`config.mk`:
```
export PLATFORM = asap7
export DESIGN_NAME = uart_sram_loopback_ctrl_flat
export DESIGN_NICKNAME = d
export VERILOG_FILES = /design/src/rtl/uart_sram_loopback_ctrl_pkg.sv /design/src/rtl/uart_sram_loopback_ctrl_if.sv /design/src/rtl/uart_sram_loopback_ctrl_byte_lane_mux.sv /design/src/rtl/uart_sram_loopback_ctrl.sv /design/src/flat_wrapper.sv
export SDC_FILE = /design/constraint.sdc
export NUM_CORES = 1
export LEC_CHECK = 0
export BUFFER_PORTS_ARGS = -buffer_cell BUFx2_ASAP7_75t_R
export CAP_MARGIN = 10
export CORE_UTILIZATION = 62
export CORNER = BC
export DETAILED_ROUTE_END_ITERATION = 10
export PLACE_DENSITY = 0.87
export RECOVER_POWER = 100
export SETUP_SLACK_MARGIN = 20.0
export SLEW_MARGIN = 20
export SYNTH_ARGS = -nofsm -noshare
export SYNTH_HDL_FRONTEND = slang
export SYNTH_SLANG_ARGS = --single-unit
```
`constraint.sdc`:
```
# times in ps, capacitances in fF
create_clock -name clk -period 400 [get_ports clk]
set_input_delay 60 -clock clk [delete_from_list [all_inputs] [get_ports clk]]
set_output_delay 60 -clock clk [all_outputs]
set_load 3 [all_outputs]
```
`src/rtl/uart_sram_loopback_ctrl_pkg.sv`:
```
// Shared definitions for the UART<->SRAM loopback sequencer: 4-bit state
// codes (also shown on the debug display) and the strobe active level.
// The CK_* codes exist only when LOOPBACK_CHECKSUM_EN is defined.
package uart_sram_loopback_ctrl_pkg;

  localparam logic [3:0] S_IDLE     = 4'd0;
  localparam logic [3:0] S_RX_WAIT  = 4'd1;
  localparam logic [3:0] S_RX       = 4'd2;
  localparam logic [3:0] S_WR_BEGIN = 4'd3;
  localparam logic [3:0] S_WR       = 4'd4;
  localparam logic [3:0] S_RD_BEGIN = 4'd5;
  localparam logic [3:0] S_RD       = 4'd6;
  localparam logic [3:0] S_TX_BEGIN = 4'd7;
  localparam logic [3:0] S_TX       = 4'd8;
`ifdef LOOPBACK_CHECKSUM_EN
  localparam logic [3:0] S_CK_BEGIN = 4'd9;
  localparam logic [3:0] S_CK       = 4'd10;
`endif
  localparam logic [3:0] S_DONE     = 4'd11;

  // Wrapper strobes are active low
  localparam logic STROBE_ON  = 1'b0;
  localparam logic STROBE_OFF = 1'b1;

  typedef enum logic [3:0] {
    ST_IDLE     = S_IDLE,
    ST_RX_WAIT  = S_RX_WAIT,
    ST_RX       = S_RX,
    ST_WR_BEGIN = S_WR_BEGIN,
    ST_WR       = S_WR,
    ST_RD_BEGIN = S_RD_BEGIN,
    ST_RD       = S_RD,
    ST_TX_BEGIN = S_TX_BEGIN,
    ST_TX       = S_TX,
`ifdef LOOPBACK_CHECKSUM_EN
    ST_CK_BEGIN = S_CK_BEGIN,
    ST_CK       = S_CK,
`endif
    ST_DONE     = S_DONE
  } state_e;

  // Byte-lane index width; at least one bit even for byte-wide SRAMs
  function automatic int idx_width(input int bpw);
    return (bpw > 1) ? $clog2(bpw) : 1;
  endfunction

endpackage

```
`src/rtl/uart_sram_loopback_ctrl_if.sv`:
```
// Handshake bundle between the loopback sequencer (master) and the
// UART/SRAM wrappers (slave). Strobes are active low, dones are levels.
interface uart_sram_loopback_ctrl_if #(
  parameter int ADDR_W = 20,
  parameter int DATA_W = 32
);
  logic              uart_dataready;
  logic              uart_oen;
  logic              uart_wen;
  logic [7:0]        uart_din;
  logic [7:0]        uart_dout;
  logic              uart_done;
  logic              sram_oen;
  logic              sram_wen;
  logic [ADDR_W-1:0] sram_addr;
  logic [DATA_W-1:0] sram_din;
  logic [DATA_W-1:0] sram_dout;
  logic              sram_done;

  modport master (
    input  uart_dataready, uart_dout, uart_done, sram_dout, sram_done,
    output uart_oen, uart_wen, uart_din, sram_oen, sram_wen, sram_addr, sram_din
  );

  modport slave (
    output uart_dataready, uart_dout, uart_done, sram_dout, sram_done,
    input  uart_oen, uart_wen, uart_din, sram_oen, sram_wen, sram_addr, sram_din
  );
endinterface

```
`src/rtl/uart_sram_loopback_ctrl_byte_lane_mux.sv`:
```
// Byte-lane mux: reads byte idx of a word (unpack for TX) and produces the
// same word with byte idx replaced (pack during RX). Lane 0 is bits [7:0].
module uart_sram_loopback_ctrl_byte_lane_mux #(
  parameter int DATA_W = 32,
  parameter int IDX_W  = 2
) (
  input  logic [DATA_W-1:0] word_i,
  input  logic [IDX_W-1:0]  idx_i,
  input  logic [7:0]        byte_i,
  output logic [7:0]        byte_o,
  output logic [DATA_W-1:0] word_o
);
  localparam int BPW = DATA_W / 8;

  logic [BPW-1:0][7:0] lanes;

  assign lanes  = word_i;
  assign byte_o = lanes[idx_i];

  for (genvar l = 0; l < BPW; l++) begin : g_lane
    assign word_o[l*8 +: 8] = (idx_i == IDX_W'(l)) ? byte_i : lanes[l];
  end
endmodule

```
`src/rtl/uart_sram_loopback_ctrl.sv`:
```
// UART -> SRAM -> UART loopback sequencer. Receives len bytes, packs them
// little-endian into SRAM words from base_addr, then reads them back and
// echoes them in order. Optional LOOPBACK_CHECKSUM_EN appends the XOR of all
// received bytes as one extra transmitted byte.
module uart_sram_loopback_ctrl
  import uart_sram_loopback_ctrl_pkg::*;
#(
  parameter int ADDR_W = 20,
  parameter int DATA_W = 32,
  parameter int LEN_W  = 8
) (
  input  logic                      clk,
  input  logic                      rst_n,
  input  logic                      start,
  input  logic [ADDR_W-1:0]         base_addr,
  input  logic [LEN_W-1:0]          len,
  uart_sram_loopback_ctrl_if.master bus,
  output logic                      busy,
  output logic                      done,
  output logic [3:0]                state_o
);
  localparam int BPW   = DATA_W / 8;
  localparam int IDX_W = idx_width(BPW);
  localparam logic [IDX_W-1:0] IDX_LAST = IDX_W'(BPW - 1);

  state_e            state_q, state_d;
  logic [ADDR_W-1:0] base_q, base_d;
  logic [ADDR_W-1:0] addr_q, addr_d;
  logic [LEN_W-1:0]  len_q, len_d;
  logic [LEN_W-1:0]  cnt_q, cnt_d;
  logic [IDX_W-1:0]  idx_q, idx_d;
  logic [DATA_W-1:0] pack_q, pack_d;   // RX pack register, reused to hold the read word
  logic              busy_q, busy_d;
  logic              done_q, done_d;
  logic              uoen_q, uoen_d;
  logic              uwen_q, uwen_d;
  logic [7:0]        udin_q, udin_d;
  logic              soen_q, soen_d;
  logic              swen_q, swen_d;
  logic [DATA_W-1:0] sdin_q, sdin_d;
`ifdef LOOPBACK_CHECKSUM_EN
  logic [7:0]        ck_q, ck_d;
`endif

  logic [7:0]        lane_byte;
  logic [DATA_W-1:0] lane_word;
  logic [LEN_W-1:0]  cnt_inc;
  logic              last_byte;

  uart_sram_loopback_ctrl_byte_lane_mux #(
    .DATA_W (DATA_W),
    .IDX_W  (IDX_W)
  ) u_lane (
    .word_i (pack_q),
    .idx_i  (idx_q),
    .byte_i (bus.uart_dout),
    .byte_o (lane_byte),
    .word_o (lane_word)
  );

  assign cnt_inc   = cnt_q + LEN_W'(1);
  assign last_byte = (cnt_inc == len_q);

  // Next-state and registered-output decode; every strobe is held until its
  // own done is seen and released on that same edge
  always_comb begin
    state_d = state_q;
    base_d  = base_q;
    addr_d  = addr_q;
    len_d   = len_q;
    cnt_d   = cnt_q;
    idx_d   = idx_q;
    pack_d  = pack_q;
    busy_d  = busy_q;
    done_d  = 1'b0;
    uoen_d  = uoen_q;
    uwen_d  = uwen_q;
    udin_d  = udin_q;
    soen_d  = soen_q;
    swen_d  = swen_q;
    sdin_d  = sdin_q;
`ifdef LOOPBACK_CHECKSUM_EN
    ck_d    = ck_q;
`endif
    case (state_q)
      ST_IDLE: begin
        if (start) begin
          base_d  = base_addr;
          addr_d  = base_addr;
          len_d   = len;
          cnt_d   = '0;
          idx_d   = '0;
          pack_d  = '0;
          busy_d  = 1'b1;
`ifdef LOOPBACK_CHECKSUM_EN
          ck_d    = '0;
`endif
          state_d = (len == '0) ? ST_DONE : ST_RX_WAIT;
        end
      end
      ST_RX_WAIT: begin
        if (bus.uart_dataready) begin
          uoen_d  = STROBE_ON;
          state_d = ST_RX;
        end
      end
      ST_RX: begin
        if (bus.uart_done) begin
          uoen_d = STROBE_OFF;
          pack_d = lane_word;
          cnt_d  = cnt_inc;
`ifdef LOOPBACK_CHECKSUM_EN
          ck_d   = ck_q ^ bus.uart_dout;
`endif
          if (idx_q == IDX_LAST || last_byte) begin
            idx_d   = '0;
            state_d = ST_WR_BEGIN;
          end else begin
            idx_d   = idx_q + IDX_W'(1);
            state_d = ST_RX_WAIT;
          end
        end
      end
      ST_WR_BEGIN: begin
        swen_d  = STROBE_ON;
        sdin_d  = pack_q;
        state_d = ST_WR;
      end
      ST_WR: begin
        if (bus.sram_done) begin
          swen_d = STROBE_OFF;
          pack_d = '0;                  // unfilled lanes of a partial word stay 0
          if (cnt_q == len_q) begin
            addr_d  = base_q;
            cnt_d   = '0;
            state_d = ST_RD_BEGIN;
          end else begin
            addr_d  = addr_q + ADDR_W'(1);
            state_d = ST_RX_WAIT;
          end
        end
      end
      ST_RD_BEGIN: begin
        soen_d  = STROBE_ON;
        state_d = ST_RD;
      end
      ST_RD: begin
        if (bus.sram_done) begin
          soen_d  = STROBE_OFF;
          pack_d  = bus.sram_dout;
          state_d = ST_TX_BEGIN;
        end
      end
      ST_TX_BEGIN: begin
        udin_d  = lane_byte;
        uwen_d  = STROBE_ON;
        state_d = ST_TX;
      end
      ST_TX: begin
        if (bus.uart_done) begin
          uwen_d = STROBE_OFF;
          cnt_d  = cnt_inc;
          if (last_byte) begin
`ifdef LOOPBACK_CHECKSUM_EN
            state_d = ST_CK_BEGIN;
`else
            state_d = ST_DONE;
`endif
          end else if (idx_q == IDX_LAST) begin
            idx_d   = '0;
            addr_d  = addr_q + ADDR_W'(1);
            state_d = ST_RD_BEGIN;
          end else begin
            idx_d   = idx_q + IDX_W'(1);
            state_d = ST_TX_BEGIN;
          end
        end
      end
`ifdef LOOPBACK_CHECKSUM_EN
      ST_CK_BEGIN: begin
        udin_d  = ck_q;
        uwen_d  = STROBE_ON;
        state_d = ST_CK;
      end
      ST_CK: begin
        if (bus.uart_done) begin
          uwen_d  = STROBE_OFF;
          state_d = ST_DONE;
        end
      end
`endif
      ST_DONE: begin
        done_d  = 1'b1;
        busy_d  = 1'b0;
        state_d = ST_IDLE;
      end
      default: state_d = ST_IDLE;
    endcase
  end

  // State, counters, data and strobe registers; reset aborts any transfer
  always_ff @(posedge clk) begin
    if (!rst_n) begin
      state_q <= ST_IDLE;
      base_q  <= '0;
      addr_q  <= '0;
      len_q   <= '0;
      cnt_q   <= '0;
      idx_q   <= '0;
      pack_q  <= '0;
      busy_q  <= 1'b0;
      done_q  <= 1'b0;
      uoen_q  <= STROBE_OFF;
      uwen_q  <= STROBE_OFF;
      udin_q  <= '0;
      soen_q  <= STROBE_OFF;
      swen_q  <= STROBE_OFF;
      sdin_q  <= '0;
`ifdef LOOPBACK_CHECKSUM_EN
      ck_q    <= '0;
`endif
    end else begin
      state_q <= state_d;
      base_q  <= base_d;
      addr_q  <= addr_d;
      len_q   <= len_d;
      cnt_q   <= cnt_d;
      idx_q   <= idx_d;
      pack_q  <= pack_d;
      busy_q  <= busy_d;
      done_q  <= done_d;
      uoen_q  <= uoen_d;
      uwen_q  <= uwen_d;
      udin_q  <= udin_d;
      soen_q  <= soen_d;
      swen_q  <= swen_d;
      sdin_q  <= sdin_d;
`ifdef LOOPBACK_CHECKSUM_EN
      ck_q    <= ck_d;
`endif
    end
  end

  assign bus.uart_oen  = uoen_q;
  assign bus.uart_wen  = uwen_q;
  assign bus.uart_din  = udin_q;
  assign bus.sram_oen  = soen_q;
  assign bus.sram_wen  = swen_q;
  assign bus.sram_addr = addr_q;
  assign bus.sram_din  = sdin_q;
  assign busy          = busy_q;
  assign done          = done_q;
  assign state_o       = state_q;
endmodule
```
`src/flat_wrapper.sv`:
```
// flat-port wrapper written by rule: the top's interface ports become plain ports
module uart_sram_loopback_ctrl_flat import uart_sram_loopback_ctrl_pkg::*;
#(
  parameter int ADDR_W = 20,
  parameter int DATA_W = 32,
  parameter int LEN_W  = 8
)
  (clk, rst_n, start, base_addr, len, busy, done, state_o, bus_uart_dataready, bus_uart_dout, bus_uart_done, bus_sram_dout, bus_sram_done, bus_uart_oen, bus_uart_wen, bus_uart_din, bus_sram_oen, bus_sram_wen, bus_sram_addr, bus_sram_din);
  uart_sram_loopback_ctrl_if #(.ADDR_W(ADDR_W), .DATA_W(DATA_W)) bus_i ();
  input  logic clk;
  input  logic rst_n;
  input  logic start;
  input  logic [ADDR_W-1:0] base_addr;
  input  logic [LEN_W-1:0] len;
  output logic busy;
  output logic done;
  output logic [3:0] state_o;
  input wire logic [$bits(bus_i.uart_dataready)-1:0] bus_uart_dataready;
  input wire logic [$bits(bus_i.uart_dout)-1:0] bus_uart_dout;
  input wire logic [$bits(bus_i.uart_done)-1:0] bus_uart_done;
  input wire logic [$bits(bus_i.sram_dout)-1:0] bus_sram_dout;
  input wire logic [$bits(bus_i.sram_done)-1:0] bus_sram_done;
  output wire logic [$bits(bus_i.uart_oen)-1:0] bus_uart_oen;
  output wire logic [$bits(bus_i.uart_wen)-1:0] bus_uart_wen;
  output wire logic [$bits(bus_i.uart_din)-1:0] bus_uart_din;
  output wire logic [$bits(bus_i.sram_oen)-1:0] bus_sram_oen;
  output wire logic [$bits(bus_i.sram_wen)-1:0] bus_sram_wen;
  output wire logic [$bits(bus_i.sram_addr)-1:0] bus_sram_addr;
  output wire logic [$bits(bus_i.sram_din)-1:0] bus_sram_din;
  assign bus_i.uart_dataready = bus_uart_dataready;
  assign bus_i.uart_dout = bus_uart_dout;
  assign bus_i.uart_done = bus_uart_done;
  assign bus_i.sram_dout = bus_sram_dout;
  assign bus_i.sram_done = bus_sram_done;
  assign bus_uart_oen = bus_i.uart_oen;
  assign bus_uart_wen = bus_i.uart_wen;
  assign bus_uart_din = bus_i.uart_din;
  assign bus_sram_oen = bus_i.sram_oen;
  assign bus_sram_wen = bus_i.sram_wen;
  assign bus_sram_addr = bus_i.sram_addr;
  assign bus_sram_din = bus_i.sram_din;
  uart_sram_loopback_ctrl #(.ADDR_W(ADDR_W), .DATA_W(DATA_W), .LEN_W(LEN_W)) u_core (.clk(clk), .rst_n(rst_n), .start(start), .base_addr(base_addr), .len(len), .bus(bus_i), .busy(busy), .done(done), .state_o(state_o));
endmodule
```
After elaboration in Yosys (flattened, before gate mapping)
Cells that the tools add are included.
{"block": "totals", "regBits": 140, "input_bits": 74, "output_inout_bits": 70}
{"block": "op_classes", "n_addsub": 3, "magnitude_cmp": 1, "eq_ne": 28, "muxes": 52, "reduce_logical": 28}
{"op": "two-way mux 32 bit", "n": 4}
{"op": "case mux 32 bit (4 select lines)", "n": 1}
{"op": "two-way mux 20 bit", "n": 6}
{"op": "two-way mux 8 bit", "n": 9}
{"op": "case mux 20 bit (3 select lines)", "n": 1}
{"op": "case mux 4 bit (9 select lines)", "n": 1}
{"op": "AND reduction 6 bit", "n": 6}
{"op": "two-way mux 4 bit", "n": 8}
{"op": "case mux 8 bit (3 select lines)", "n": 1}
{"op": "adder 20 x 1 -> 20 bit (second input constant)", "n": 1}
{"op": "inequality test 2 bit (second input constant)", "n": 10}
{"op": "binary-select mux 8 bit (select 2 bit)", "n": 1}
{"op": "equality test 4 x 3 -> 1 bit (second input constant)", "n": 4}
{"op": "equality test 8 bit", "n": 2}
{"op": "two-way mux 2 bit", "n": 8}
{"op": "case mux 1 bit (2 select lines)", "n": 5}
{"op": "AND reduction 2 bit", "n": 5}
{"op": "AND reduction 5 bit", "n": 2}
{"op": "nonzero test 2 bit", "n": 5}
{"op": "nonzero test 3 bit", "n": 3}
{"op": "adder 8 x 1 -> 8 bit (second input constant)", "n": 1}
{"op": "equality test 4 x 2 -> 1 bit (second input constant)", "n": 2}
{"op": "equality test 4 bit (second input constant)", "n": 2}
{"op": "logical NOT 8 bit", "n": 1}
{"op": "15 further kinds", "n": 23}

Logic depth before layout (Yosys ltp)
Gate-level depths: netlist of the first run.
{"block": "depth", "word_depth": 6, "depth_mapped": 10}

By module
From an unflattened synthesis of the first run, not the netlist that was laid out.
{"block": "hier_totals", "hier_cells": 966, "hier_area_um2": 120.620}
{"module": "uart_sram_loopback_ctrl", "instances": 1, "cells_each": 829, "area_each_um2": 108.417, "seq_area_each_um2": 40.824}
{"module": "uart_sram_loopback_ctrl_byte_lane_mux", "instances": 1, "cells_each": 137, "area_each_um2": 12.203, "seq_area_each_um2": 0.000}

Worst setup path before layout of the first run
Ideal clock, no wire load.
{"block": "synth_path", "path_kind": "register to register", "from": "register u_core.cnt_q[2]", "to": "register u_core.addr_q[17], in the netlist u_core.bus.sram_addr[17]", "arrival_time_ps": 271.6, "required_time_ps": 384.8, "slack_ps": 113.3, "path_stages_with_launch": 10, "n_path_buf": 2, "cell_sequence": "DFFHQNx1 > OR4x1 > BUFx6f > OR3x2 > XOR2x1 > OR5x1 > OAI21x1 > BUFx6f > AND3x1 > AO31x2"}
{"block": "synth_via", "elab_chain_cells": 4, "elab_cells_between_ends": 8}
{"item": "start: declaration", "line_no": "uart_sram_loopback_ctrl.sv:30", "rtl": "logic [LEN_W-1:0] cnt_q, cnt_d;"}
{"item": "start signal: assignment", "line_no": "uart_sram_loopback_ctrl.sv:227", "rtl": "cnt_q <= cnt_d;"}
{"item": "adder 8 x 1 -> 8 bit / equality test 8 bit (equally long branches)", "line_no": "uart_sram_loopback_ctrl.sv:61, uart_sram_loopback_ctrl.sv:133"}
{"item": "equality test 8 bit / two-way mux 20 bit (equally long branches)", "line_no": "uart_sram_loopback_ctrl.sv:62, uart_sram_loopback_ctrl.sv:133"}
{"item": "inequality test 2 bit (no line) / two-way mux 20 bit (equally long branches)"}
{"item": "AND reduction 6 bit (no line) / case mux 20 bit (3 select lines) (equally long branches)"}
{"item": "end signal: assignment", "line_no": "uart_sram_loopback_ctrl.sv:225", "rtl": "addr_q <= addr_d;"}
{"item": "end: declaration", "line_no": "uart_sram_loopback_ctrl.sv:28", "rtl": "logic [ADDR_W-1:0] addr_q, addr_d;"}
Several ways; a longest one is shown, not always the timed one. The select of a mux whose other input is x is not followed.
A chain may end at the register's enable or synchronous reset.

Worst setup path after layout of the first run
{"block": "layout_path", "from": "register u_core.cnt_q[1]", "to": "register u_core.addr_q[1], in the netlist u_core.bus.sram_addr[1]"}
Same word-level chain as after synthesis.

==> results of run 1 <==
## stage by stage
step	setup WS (ps)	instance area (um^2)	util [%]
after detailed placement	80.02	116.2	68.34
final	79.85	121.6	71.49
after global placement	83.21	116.2	68.34
after floorplan	113.3	107.6	-
after global routing	69.88	121.6	71.49
after CTS	83.15	121.7	71.54
## final cells by class
type	count	area (um^2)	area share, %
multi-input cells	540	56.05	46.10
clock inverters	7	0.5540	0.4557
well taps	96	2.799	2.302
inverters	122	5.336	4.389
repair buffers	151	11.12	9.150
flip-flops and latches	140	40.82	33.58
clock buffers	25	4.899	4.029
## how the worst max path moves through the flow
stage                                       startpoint                               endpoint  slack, ps
final                     u_core.cnt_q[1]$_SDFFE_PN0P_   u_core.bus.sram_addr[1]$_SDFFE_PN0P_         80
after global routing      u_core.cnt_q[1]$_SDFFE_PN0P_   u_core.bus.sram_addr[1]$_SDFFE_PN0P_         70
after CTS                 u_core.cnt_q[1]$_SDFFE_PN0P_   u_core.bus.sram_addr[1]$_SDFFE_PN0P_         83
after detailed placement  u_core.cnt_q[1]$_SDFFE_PN0P_   u_core.bus.sram_addr[1]$_SDFFE_PN0P_         80
after global placement    u_core.cnt_q[1]$_SDFFE_PN0P_   u_core.bus.sram_addr[1]$_SDFFE_PN0P_         83
after floorplan           u_core.cnt_q[2]$_SDFFE_PN0P_  u_core.bus.sram_addr[17]$_SDFFE_PN0P_        113
## logic make-up after synthesis
kind of cell              Yosys count
buffers and inverters             191
xor gates and xnor gates           19
DFF                               140
AOI/OAI and AO/OA                 290
and+or+nand+nor                   231
## power groups by stage
stage	logic (mW)	clock network, mW	registers [mW]
2_1_floorplan	1.15	0	0.970
3_3_place_gp	1.24	0	1.02
3_5_place_dp	1.26	0	1.02
4_1_cts	1.26	0.566	1.01
5_1_grt	1.32	0.583	1.02
6_report	1.27	0.566	1.01
## registers in the layout (all words and copies together), names as in the netlist, 4 cells and up
register and count:
u_core.pack_q 32, u_core.bus.sram_din 32, u_core.bus.sram_addr 20, u_core.cnt_q 8, u_core.bus.uart_din 8, u_core.len_q 8
u_core.state_o 4, u_core.base_q 20
## routing by layer
layer,vias to the layer above,part of all wire (%)
M7,-,0
M5,0,3.6
M1,3226,-
M2,4476,35
M4,105,15
M3,746,46
M6,0,0
## synth_stat cells (all sizes together)
master	number
NAND2	105
AO222	6
AOI21	12
OR3	30
OAI22	1
OAI21	9
OR2	15
AOI221	1
OA22	3
INV	122
AOI211	1
AND4	6
AO21	77
XOR2	4
AND2	22
AND5	2
AO22	9
OR4	7
OR5	6
BUF	69
XNOR2	15
OA21	23
AO31	1
NOR2	9
OA211	136
AND3	29
DFFHQN	140
AO32	5
AO221	6
## critical path: cells and delay by family, from the launching register on
kind / cells / cell delay (ps)
compound gates: 2 / 71
xor+xnor: 1 / 23
flops: 1 / 55
simple gates: 4 / 159
==> results.json, run 1 <==
{
  "status": "finished clean",
  "globalRoutem4Util_pct": 4.744,
  "cts.root.buffer_cell": "BUFx4_ASAP7_75t_R",
  "synth_xor_xnor_area_share_pct": 2.847,
  "drc": 0,
  "fillers": 866,
  "r2r_slack_ps": 80,
  "grt_overflow": 0,
  "leakagePower_nw": 80.02,
  "hold_path.class": "input port to register",
  "final_cell_mix": "BUFx2_ASAP7_75t_R, DFFHQNx1_ASAP7_75t_R, OA211x2_ASAP7_75t_R, INVx1_ASAP7_75t_R, NAND2x1_ASAP7_75t_R",
  "ctsLongestPathBuffers": 2,
  "pwr-share-seq_pct": 35.4,
  "fin_crit_sh_pct": 80.04,
  "grt_usage_pct": 12.43,
  "power_frac_clock_pct": 19.9,
  "finalHoldViolations": 0,
  "globalRoute.busiestLayer": "M2",
  "via_count": 8553,
  "worst_reg2reg_path_endpoint": "u_core.bus.sram_addr[1]$_SDFFE_PN0P_",
  "final_net_count": 1046,
  "internal_power_mw": 1.803,
  "finalMaxSlewViolations": 0,
  "synth_comb_area_leader": "compound AO/OA/AOI/OAI gates",
  "worstMarginPinSlew_ps": 181.1,
  "grt_pass1_wl_um": 3663,
  "finalSetupViolCount": 0,
  "min_path_cells": 2,
  "yosys.area_share.adder_pct": 0,
  "synthesized_area_fraction_occupied_by_ao_oa_aoi_and_oai_cells_pct": 30.01,
  "initial_utilization_pct": 63.25,
  "gp_routability_congestion": 0.5873,
  "cp.required_ps": 452,
  "core_area_um2": 170.1,
  "numPortBuffers": 143,
  "time_the_final_worst_path_needs_with_i_o_delays_and_setup_ps": 320.2,
  "syn-cell-area_um2": 107.6,
  "peakVddDrop_mv": 5.775,
  "p_switching_mw": 1.043,
  "route.detailed.vias_per_inst": 7.912,
  "length_of_the_first_detailed_routing_pass_in_iterations": 4,
  "first_iter_violations": 403,
  "worstHoldEndpoint": "u_core.len_q[0]$_SDFFE_PN0P_",
  "diodes_inserted": 0,
  "number_of_violations_of_the_max_capacitance_limit": 0,
  "fin_hold_ws_ps": 18.99,
  "final_common_cell": "BUFx2_ASAP7_75t_R",
  "worstPathArrival_ps": 372,
  "top_cell_type_by_total_area_after_synthesis": "DFFHQNx1_ASAP7_75t_R",
  "layout.cells.non_filler": 1081,
  "postSynthNetCount": 945,
  "routed_wirelength_um": 2371,
  "power_density_nw_per_um2": 23410,
  "ys_seq_area_share_pct": 37.96,
  "power.total_mw": 2.846,
  "first_global_vias": 7583,
  "number_of_instances_in_the_placed_design": 1049,
  "cts-hold-fix-buffers": 0,
  "critical_path.max_fanout": 19,
  "crit_path_top_delay_cell": "DFFHQNx1_ASAP7_75t_R",
  "worstSetupPathType": "register to register",
  "clock_latency_ps": 64,
  "cp_cell_sequence": "OR4x1, OR4x1, XOR2x2, OR4x1, OAI21x1, OR2x4, OA211x2",
  "path_common_cell": "OR4x1_ASAP7_75t_R",
  "grt_util_m2_pct": 29.28,
  "io-pin-count": 144,
  "route.m4.wl_um": 353,
  "cts_made_buffers": 17,
  "postCtsSetupBuffers": 0,
  "yosys_register_bits": 140,
  "fin_worst_skew_ps": 5.121,
  "synth-simple-area-share_pct": 19.28,
  "critPathLaunchType": "register",
  "antenna_left": 0,
  "worst_r2r_startpoint": "u_core.cnt_q[1]$_SDFFE_PN0P_",
  "netlist-cell-type-count": 36,
  "timing.reg2reg.worst_path_depth": 7,
  "m2_length_um": 832,
  "slew_headroom_pct": 43.42,
  "final_layout_size_suffix_gt1_share_pct": 41.42,
  "synth_top_cells_by_area": "DFFHQNx1_ASAP7_75t_R, OA211x2_ASAP7_75t_R, NAND2x1_ASAP7_75t_R",
  "clock.fmax_mhz": 3124,
  "final.setup.tns_ps": 0,
  "dieArea_um2": 230.2,
  "cts.sink_count": 140,
  "number_of_standard_cells_after_synthesis": 871,
  "syn_to_final_growth_pct": 13.04,
  "cts_tree": "built",
  "clock_tree.htree_level_count": 4,
  "m3_usage_pct": 23.25,
  "largest_net_degree_at_the_start_of_global_routing": 73,
  "yosysWarnings": 1,
  "cts.repair.resized": 0,
  "rows": 48,
  "syn-mean-instance-area_um2": 0.1235,
  "die_height_um": 15.17,
  "power_switching_share_pct": 36.64,
  "grt_setup_unrepaired": "no",
  "combinationalPowerShare_pct": 44.7,
  "hold_start": "len[0]",
  "synth_top_cell_area_share_pct": 37.96,
  "route.m3.wl_um": 1098,
  "avgRoutedWirePerCell_um": 2.193,
  "critical-path-max-stage-delay_ps": 55,
  "hpwl_um": 1677,
  "horizontal_die_dimension_um": 15.17,
  "path_clk_slew_ps": 13,
  "timing.critical_path.to_type": "register"
}
Power figures use the tool's default switching activity.
==> run 2, diff against run 1 <==
- CORE_UTILIZATION: 62 -> 57
- PLACE_DENSITY: 0.87 -> 0.81
- clock period: 400 -> 321 ps (I/O delays scaled with it)
==> results.json, run 2 (same netlist as run 1, synthesis figures left out) <==
{
  "io-pin-count": 144,
  "final_cell_mix": "BUFx2_ASAP7_75t_R, DFFHQNx1_ASAP7_75t_R, OA211x2_ASAP7_75t_R, INVx1_ASAP7_75t_R, NAND2x1_ASAP7_75t_R",
  "status": "finished clean",
  "fin_hold_ws_ps": 5.366,
  "path_clk_slew_ps": 13,
  "via_count": 8577,
  "initial_utilization_pct": 58.32,
  "worstMarginPinSlew_ps": 144.4,
  "finalMaxSlewViolations": 0,
  "route.m4.wl_um": 330,
  "core_area_um2": 184.4,
  "critical-path-max-stage-delay_ps": 46,
  "grt_overflow": 0,
  "cp_cell_sequence": "OR4x1, OR3x1, XOR2x1, OR5x1, OAI21x1, BUFx2, OR2x4, OA211x2",
  "worstHoldEndpoint": "u_core.base_q[8]$_SDFFE_PN0P_",
  "finalSetupViolCount": 0,
  "final_common_cell": "BUFx2_ASAP7_75t_R",
  "first_iter_violations": 281,
  "final_core_density_pct": 67.54,
  "fillers": 985,
  "largest_net_degree_at_the_start_of_global_routing": 57,
  "timing.critical_path.buf_inv": 1,
  "min_path_cells": 2,
  "grt_pass1_wl_um": 3745,
  "routed_wirelength_um": 2424,
  "route.m3.wl_um": 1090,
  "cts.repair.resized": 0,
  "hold_path.class": "input port to register",
  "grt_setup_unrepaired": "no",
  "clock_latency_ps": 62,
  "leakagePower_nw": 82.89,
  "dieArea_um2": 247.6,
  "postCtsSetupBuffers": 0,
  "length_of_the_first_detailed_routing_pass_in_iterations": 4,
  "peakVddDrop_mv": 9.169,
  "final_layout_size_suffix_gt1_share_pct": 42.36,
  "pre_cts_ws_ps": 30.17,
  "route.detailed.vias_per_inst": 7.790,
  "worstPathArrival_ps": 353,
  "fin_crit_sh_pct": 93.50,
  "syn_to_final_growth_pct": 15.82,
  "worst_reg2reg_path_endpoint": "u_core.bus.sram_addr[1]$_SDFFE_PN0P_",
  "final_net_count": 1062,
  "avgRoutedWirePerCell_um": 2.202,
  "timing.critical_path.to_type": "register",
  "critPathLaunchType": "register",
  "drc": 0,
  "power_density_nw_per_um2": 29730,
  "cts_tree": "built",
  "slew_headroom_pct": 54.89,
  "first_global_vias": 7482,
  "cp.required_ps": 374,
  "worst_r2r_startpoint": "u_core.cnt_q[3]$_SDFFE_PN0P_",
  "ctsLongestPathBuffers": 2,
  "top_cell_family_by_delay_on_the_critical_path": "simple AND/OR/NAND/NOR gates",
  "numPortBuffers": 143,
  "cts_made_buffers": 17,
  "final.setup.tns_ps": 0,
  "crit_path_top_delay_cell": "DFFHQNx1_ASAP7_75t_R",
  "fin_worst_skew_ps": 3.915,
  "worstSetupPathType": "register to register",
  "clock.fmax_mhz": 3332,
  "clock_tree.htree_level_count": 4,
  "time_the_final_worst_path_needs_with_i_o_delays_and_setup_ps": 300.2,
  "cts.sink_count": 140,
  "number_of_violations_of_the_max_capacitance_limit": 0,
  "cts.root.buffer_cell": "BUFx4_ASAP7_75t_R",
  "critical_path.max_fanout": 19,
  "timing.reg2reg.worst_path_depth": 8,
  "m2_length_um": 893,
  "gp_routability_congestion": 0.5807,
  "rows": 50,
  "grt_usage_pct": 11.85,
  "fin_ws_ps": 20.85,
  "r2r_slack_ps": 21,
  "diodes_inserted": 0,
  "hpwl_um": 1743,
  "horizontal_die_dimension_um": 15.74,
  "hold_start": "base_addr[8]",
  "cts-hold-fix-buffers": 0,
  "die_height_um": 15.74,
  "finalHoldViolations": 0,
  "power.total_mw": 3.704,
  "antenna_left": 0
}
[run 2: worst reg2reg max path, stage by stage, from the launching register on]
cell	delay, ps
DFFHQNx1_ASAP7_75t_R	46
OR4x1_ASAP7_75t_R	46
OR3x1_ASAP7_75t_R	35
XOR2x1_ASAP7_75t_R	23
OR5x1_ASAP7_75t_R	44
OAI21x1_ASAP7_75t_R	12
BUFx2_ASAP7_75t_R	34
OR2x4_ASAP7_75t_R	30
OA211x2_ASAP7_75t_R	20
[run 2: through the flow]
| step | cells | instance area [um^2] |
|---|---|---|
| final | 1101 | 124.6 |
| after global routing | 1101 | 124.6 |
| after CTS | 1101 | 124.7 |
| after detailed placement | 1069 | 117.7 |
| after global placement | 1069 | 117.7 |
| after floorplan | 871 | 107.6 |
[run 2: worst max-delay path by stage]
stage                            startpoint  slack [ps]                                     to  cells after the start
2_1_floorplan  u_core.cnt_q[2]$_SDFFE_PN0P_          34  u_core.bus.sram_addr[17]$_SDFFE_PN0P_                      9
3_3_place_gp   u_core.cnt_q[3]$_SDFFE_PN0P_          33  u_core.bus.sram_addr[18]$_SDFFE_PN0P_                      7
3_5_place_dp   u_core.cnt_q[3]$_SDFFE_PN0P_          30  u_core.bus.sram_addr[18]$_SDFFE_PN0P_                      7
4_1_cts        u_core.cnt_q[3]$_SDFFE_PN0P_          32  u_core.bus.sram_addr[18]$_SDFFE_PN0P_                      7
5_1_grt        u_core.cnt_q[3]$_SDFFE_PN0P_          17   u_core.bus.sram_addr[1]$_SDFFE_PN0P_                      8
6_report       u_core.cnt_q[3]$_SDFFE_PN0P_          21   u_core.bus.sram_addr[1]$_SDFFE_PN0P_                      8
[run 2: cell type report]
| class | instances | area (um^2) | share of cell area (%) |
|---|---|---|---|
| repair buffers | 167 | 12.48 | 10.02 |
| multi-input cells | 540 | 56.05 | 44.99 |
| flip-flops and latches | 140 | 40.82 | 32.77 |
| inverters | 122 | 5.336 | 4.284 |
| clock buffers | 26 | 5.963 | 4.787 |
| well taps | 100 | 2.916 | 2.341 |
| clock inverters | 6 | 1.006 | 0.8076 |
[run 2: layer usage]
metal | global-route usage, % | part of all wire, % | up-vias
M3 | 21.66 | 45 | 715
M5 | 4.149 | 4.5 | 0
M7 | 0 | 0 | -
M6 | 0 | 0 | 0
M2 | 28.64 | 37 | 4492
M1 | - | - | 3257
M4 | 3.768 | 14 | 113
[run 2: where the power goes]
part | leakage (nW) | total [mW] | switching (mW) | internal, mW
clock | 6.27 | 0.835 | 0.291 | 0.543
combinational | 53.9 | 1.64 | 0.847 | 0.796
sequential | 22.7 | 1.23 | 0.187 | 1.04
total | 82.9 | 3.70 | 1.33 | 2.38
==> run 3, diff against run 2 <==
- HOLD_SLACK_MARGIN: default -> 10.0
==> results.json, run 3 (same netlist as run 1, synthesis figures left out) <==
{
  "worstHoldEndpoint": "u_core.pack_q[22]$_SDFFE_PN0P_",
  "fin_crit_sh_pct": 92.99,
  "final_layout_size_suffix_gt1_share_pct": 43.93,
  "fin_worst_skew_ps": 4.266,
  "cts_tree": "built",
  "grt_setup_unrepaired": "no",
  "first_global_vias": 7646,
  "grt_overflow": 0,
  "number_of_violations_of_the_max_capacitance_limit": 0,
  "timing.reg2reg.worst_path_depth": 8,
  "internal_power_mw": 2.384,
  "rows": 50,
  "cts.sink_count": 140,
  "length_of_the_first_detailed_routing_pass_in_iterations": 4,
  "worst_reg2reg_path_endpoint": "u_core.bus.sram_addr[1]$_SDFFE_PN0P_",
  "via_count": 8651,
  "p_switching_mw": 1.325,
  "power_switching_share_pct": 35.73,
  "first_iter_violations": 283,
  "final_common_cell": "BUFx2_ASAP7_75t_R",
  "grt_usage_pct": 12.01,
  "largest_net_degree_at_the_start_of_global_routing": 57,
  "gp_routability_congestion": 0.5807,
  "cts_made_buffers": 17,
  "route.m3.wl_um": 1102,
  "status": "finished clean",
  "postLayoutCellArea_um2": 126.6,
  "worstPathArrival_ps": 352,
  "leakagePower_nw": 84.11,
  "cts.root.buffer_cell": "BUFx4_ASAP7_75t_R",
  "combinationalPowerShare_pct": 44.4,
  "io-pin-count": 144,
  "numPortBuffers": 143,
  "core_area_um2": 184.4,
  "critical_path.max_fanout": 19,
  "hold_start": "bus_sram_dout[22]",
  "clock_tree.htree_level_count": 4,
  "path_clk_slew_ps": 14,
  "diodes_inserted": 0,
  "finalMaxSlewViolations": 0,
  "route.detailed.vias_per_inst": 7.663,
  "min_path_cells": 3,
  "cts-hold-fix-buffers": 28,
  "clock.fmax_mhz": 3350,
  "slew_headroom_pct": 54.76,
  "m2_length_um": 879,
  "critical-path-max-stage-delay_ps": 46,
  "cp_cell_sequence": "OR4x1, OR3x1, XOR2x1, OR5x1, OAI21x1, BUFx2, OR2x4, OA211x2",
  "ctsLongestPathBuffers": 2,
  "route.m4.wl_um": 348,
  "timing.critical_path.buf_inv": 1,
  "cts.repair.resized": 0,
  "hpwl_um": 1743,
  "syn_to_final_growth_pct": 17.72,
  "hold_path.class": "input port to register",
  "top_cell_family_by_delay_on_the_critical_path": "simple AND/OR/NAND/NOR gates",
  "avgRoutedWirePerCell_um": 2.168,
  "time_the_final_worst_path_needs_with_i_o_delays_and_setup_ps": 298.5,
  "antenna_left": 0,
  "routed_wirelength_um": 2448,
  "final_cell_mix": "BUFx2_ASAP7_75t_R, DFFHQNx1_ASAP7_75t_R, OA211x2_ASAP7_75t_R, INVx1_ASAP7_75t_R, NAND2x1_ASAP7_75t_R",
  "crit_path_top_delay_cell": "DFFHQNx1_ASAP7_75t_R",
  "r2r_slack_ps": 23,
  "power_density_nw_per_um2": 29300,
  "finalSetupViolCount": 0,
  "die_height_um": 15.74,
  "initial_utilization_pct": 58.32,
  "finalHoldViolations": 0,
  "number_of_instances_in_the_placed_design": 1069,
  "clock_latency_ps": 64,
  "final.setup.tns_ps": 0,
  "worstMarginPinSlew_ps": 144.8,
  "cp.required_ps": 374,
  "final_core_density_pct": 68.65,
  "grt_pass1_wl_um": 3803,
  "worst_r2r_startpoint": "u_core.cnt_q[3]$_SDFFE_PN0P_",
  "timing.critical_path.to_type": "register",
  "dieArea_um2": 247.6,
  "worstSetupPathType": "register to register",
  "final_net_count": 1090,
  "drc": 0,
  "power_frac_clock_pct": 22.5,
  "pwr-share-seq_pct": 33.0,
  "detailed_place.area_um2": 117.7,
  "horizontal_die_dimension_um": 15.74,
  "layout.cells.non_filler": 1129,
  "postCtsSetupBuffers": 0,
  "critPathLaunchType": "register",
  "peakVddDrop_mv": 9.169
}
## run 3: cell count changes in the layout (fill, tap and decap cells not counted)
| cell | before | now |
|---|---|---|
| BUFx2_ASAP7_75t_R | 152 | 180 |
## run 3: worst max path at each step
| stage | from | endpoint | slack (ps) | cells after the start |
|---|---|---|---|---|
| after floorplan | u_core.cnt_q[2]$_SDFFE_PN0P_ | u_core.bus.sram_addr[17]$_SDFFE_PN0P_ | 34 | 9 |
| after global placement | u_core.cnt_q[3]$_SDFFE_PN0P_ | u_core.bus.sram_addr[18]$_SDFFE_PN0P_ | 33 | 7 |
| after detailed placement | u_core.cnt_q[3]$_SDFFE_PN0P_ | u_core.bus.sram_addr[18]$_SDFFE_PN0P_ | 30 | 7 |
| after CTS | u_core.cnt_q[3]$_SDFFE_PN0P_ | u_core.bus.sram_addr[18]$_SDFFE_PN0P_ | 32 | 7 |
| after global routing | u_core.cnt_q[3]$_SDFFE_PN0P_ | u_core.bus.sram_addr[1]$_SDFFE_PN0P_ | 17 | 8 |
| final | u_core.cnt_q[3]$_SDFFE_PN0P_ | u_core.bus.sram_addr[1]$_SDFFE_PN0P_ | 23 | 8 |
## run 3: cell type report
class | instances | area, um^2
multi-input combinational | 540 | 56.05
timing repair buffer | 195 | 14.52
clock buffer | 26 | 5.963
inverter | 122 | 5.336
tap | 100 | 2.916
clock inverter | 6 | 1.006
sequential | 140 | 40.82
fill | 971 | 57.82
## run 3: per-stage QoR
stage / hold slack (ps) / setup slack, ps / total power, mW
2_1_floorplan: 45.97 / 34.28 / 2.646
3_3_place_gp: 47.19 / 32.99 / 2.860
3_5_place_dp: 47.42 / 30.17 / 2.872
4_1_cts: 14.28 / 31.92 / 3.706
5_1_grt: 14.77 / 16.99 / 3.812
6_report: 17.11 / 22.51 / 3.709
## run 3: power by group through the flow
stage               logic (mW)  registers, mW  clock network, mW
floorplan                 1.44           1.21                  0
global placement          1.62           1.24                  0
detailed placement        1.63           1.25                  0
CTS                       1.64           1.22              0.838
global route              1.72           1.24              0.858
finish                    1.65           1.23              0.835
## run 3: worst reg2reg max path, stage delays in order, from the launching register on
cell and delay [ps]:
DFFHQNx1_ASAP7_75t_R 46, OR4x1_ASAP7_75t_R 46, OR3x1_ASAP7_75t_R 35, XOR2x1_ASAP7_75t_R 23
OR5x1_ASAP7_75t_R 44, OAI21x1_ASAP7_75t_R 12, BUFx2_ASAP7_75t_R 34, OR2x4_ASAP7_75t_R 30
OA211x2_ASAP7_75t_R 19
## run 3: metal layers
metal | part of all wire (%) | track usage, % | vias to the layer above
M1 | - | - | 3313
M3 | 45 | 21.98 | 760
M7 | 0 | 0 | -
M4 | 14 | 3.720 | 120
M2 | 36 | 28.94 | 4458
M5 | 4.8 | 4.414 | 0
M6 | 0 | 0 | 0
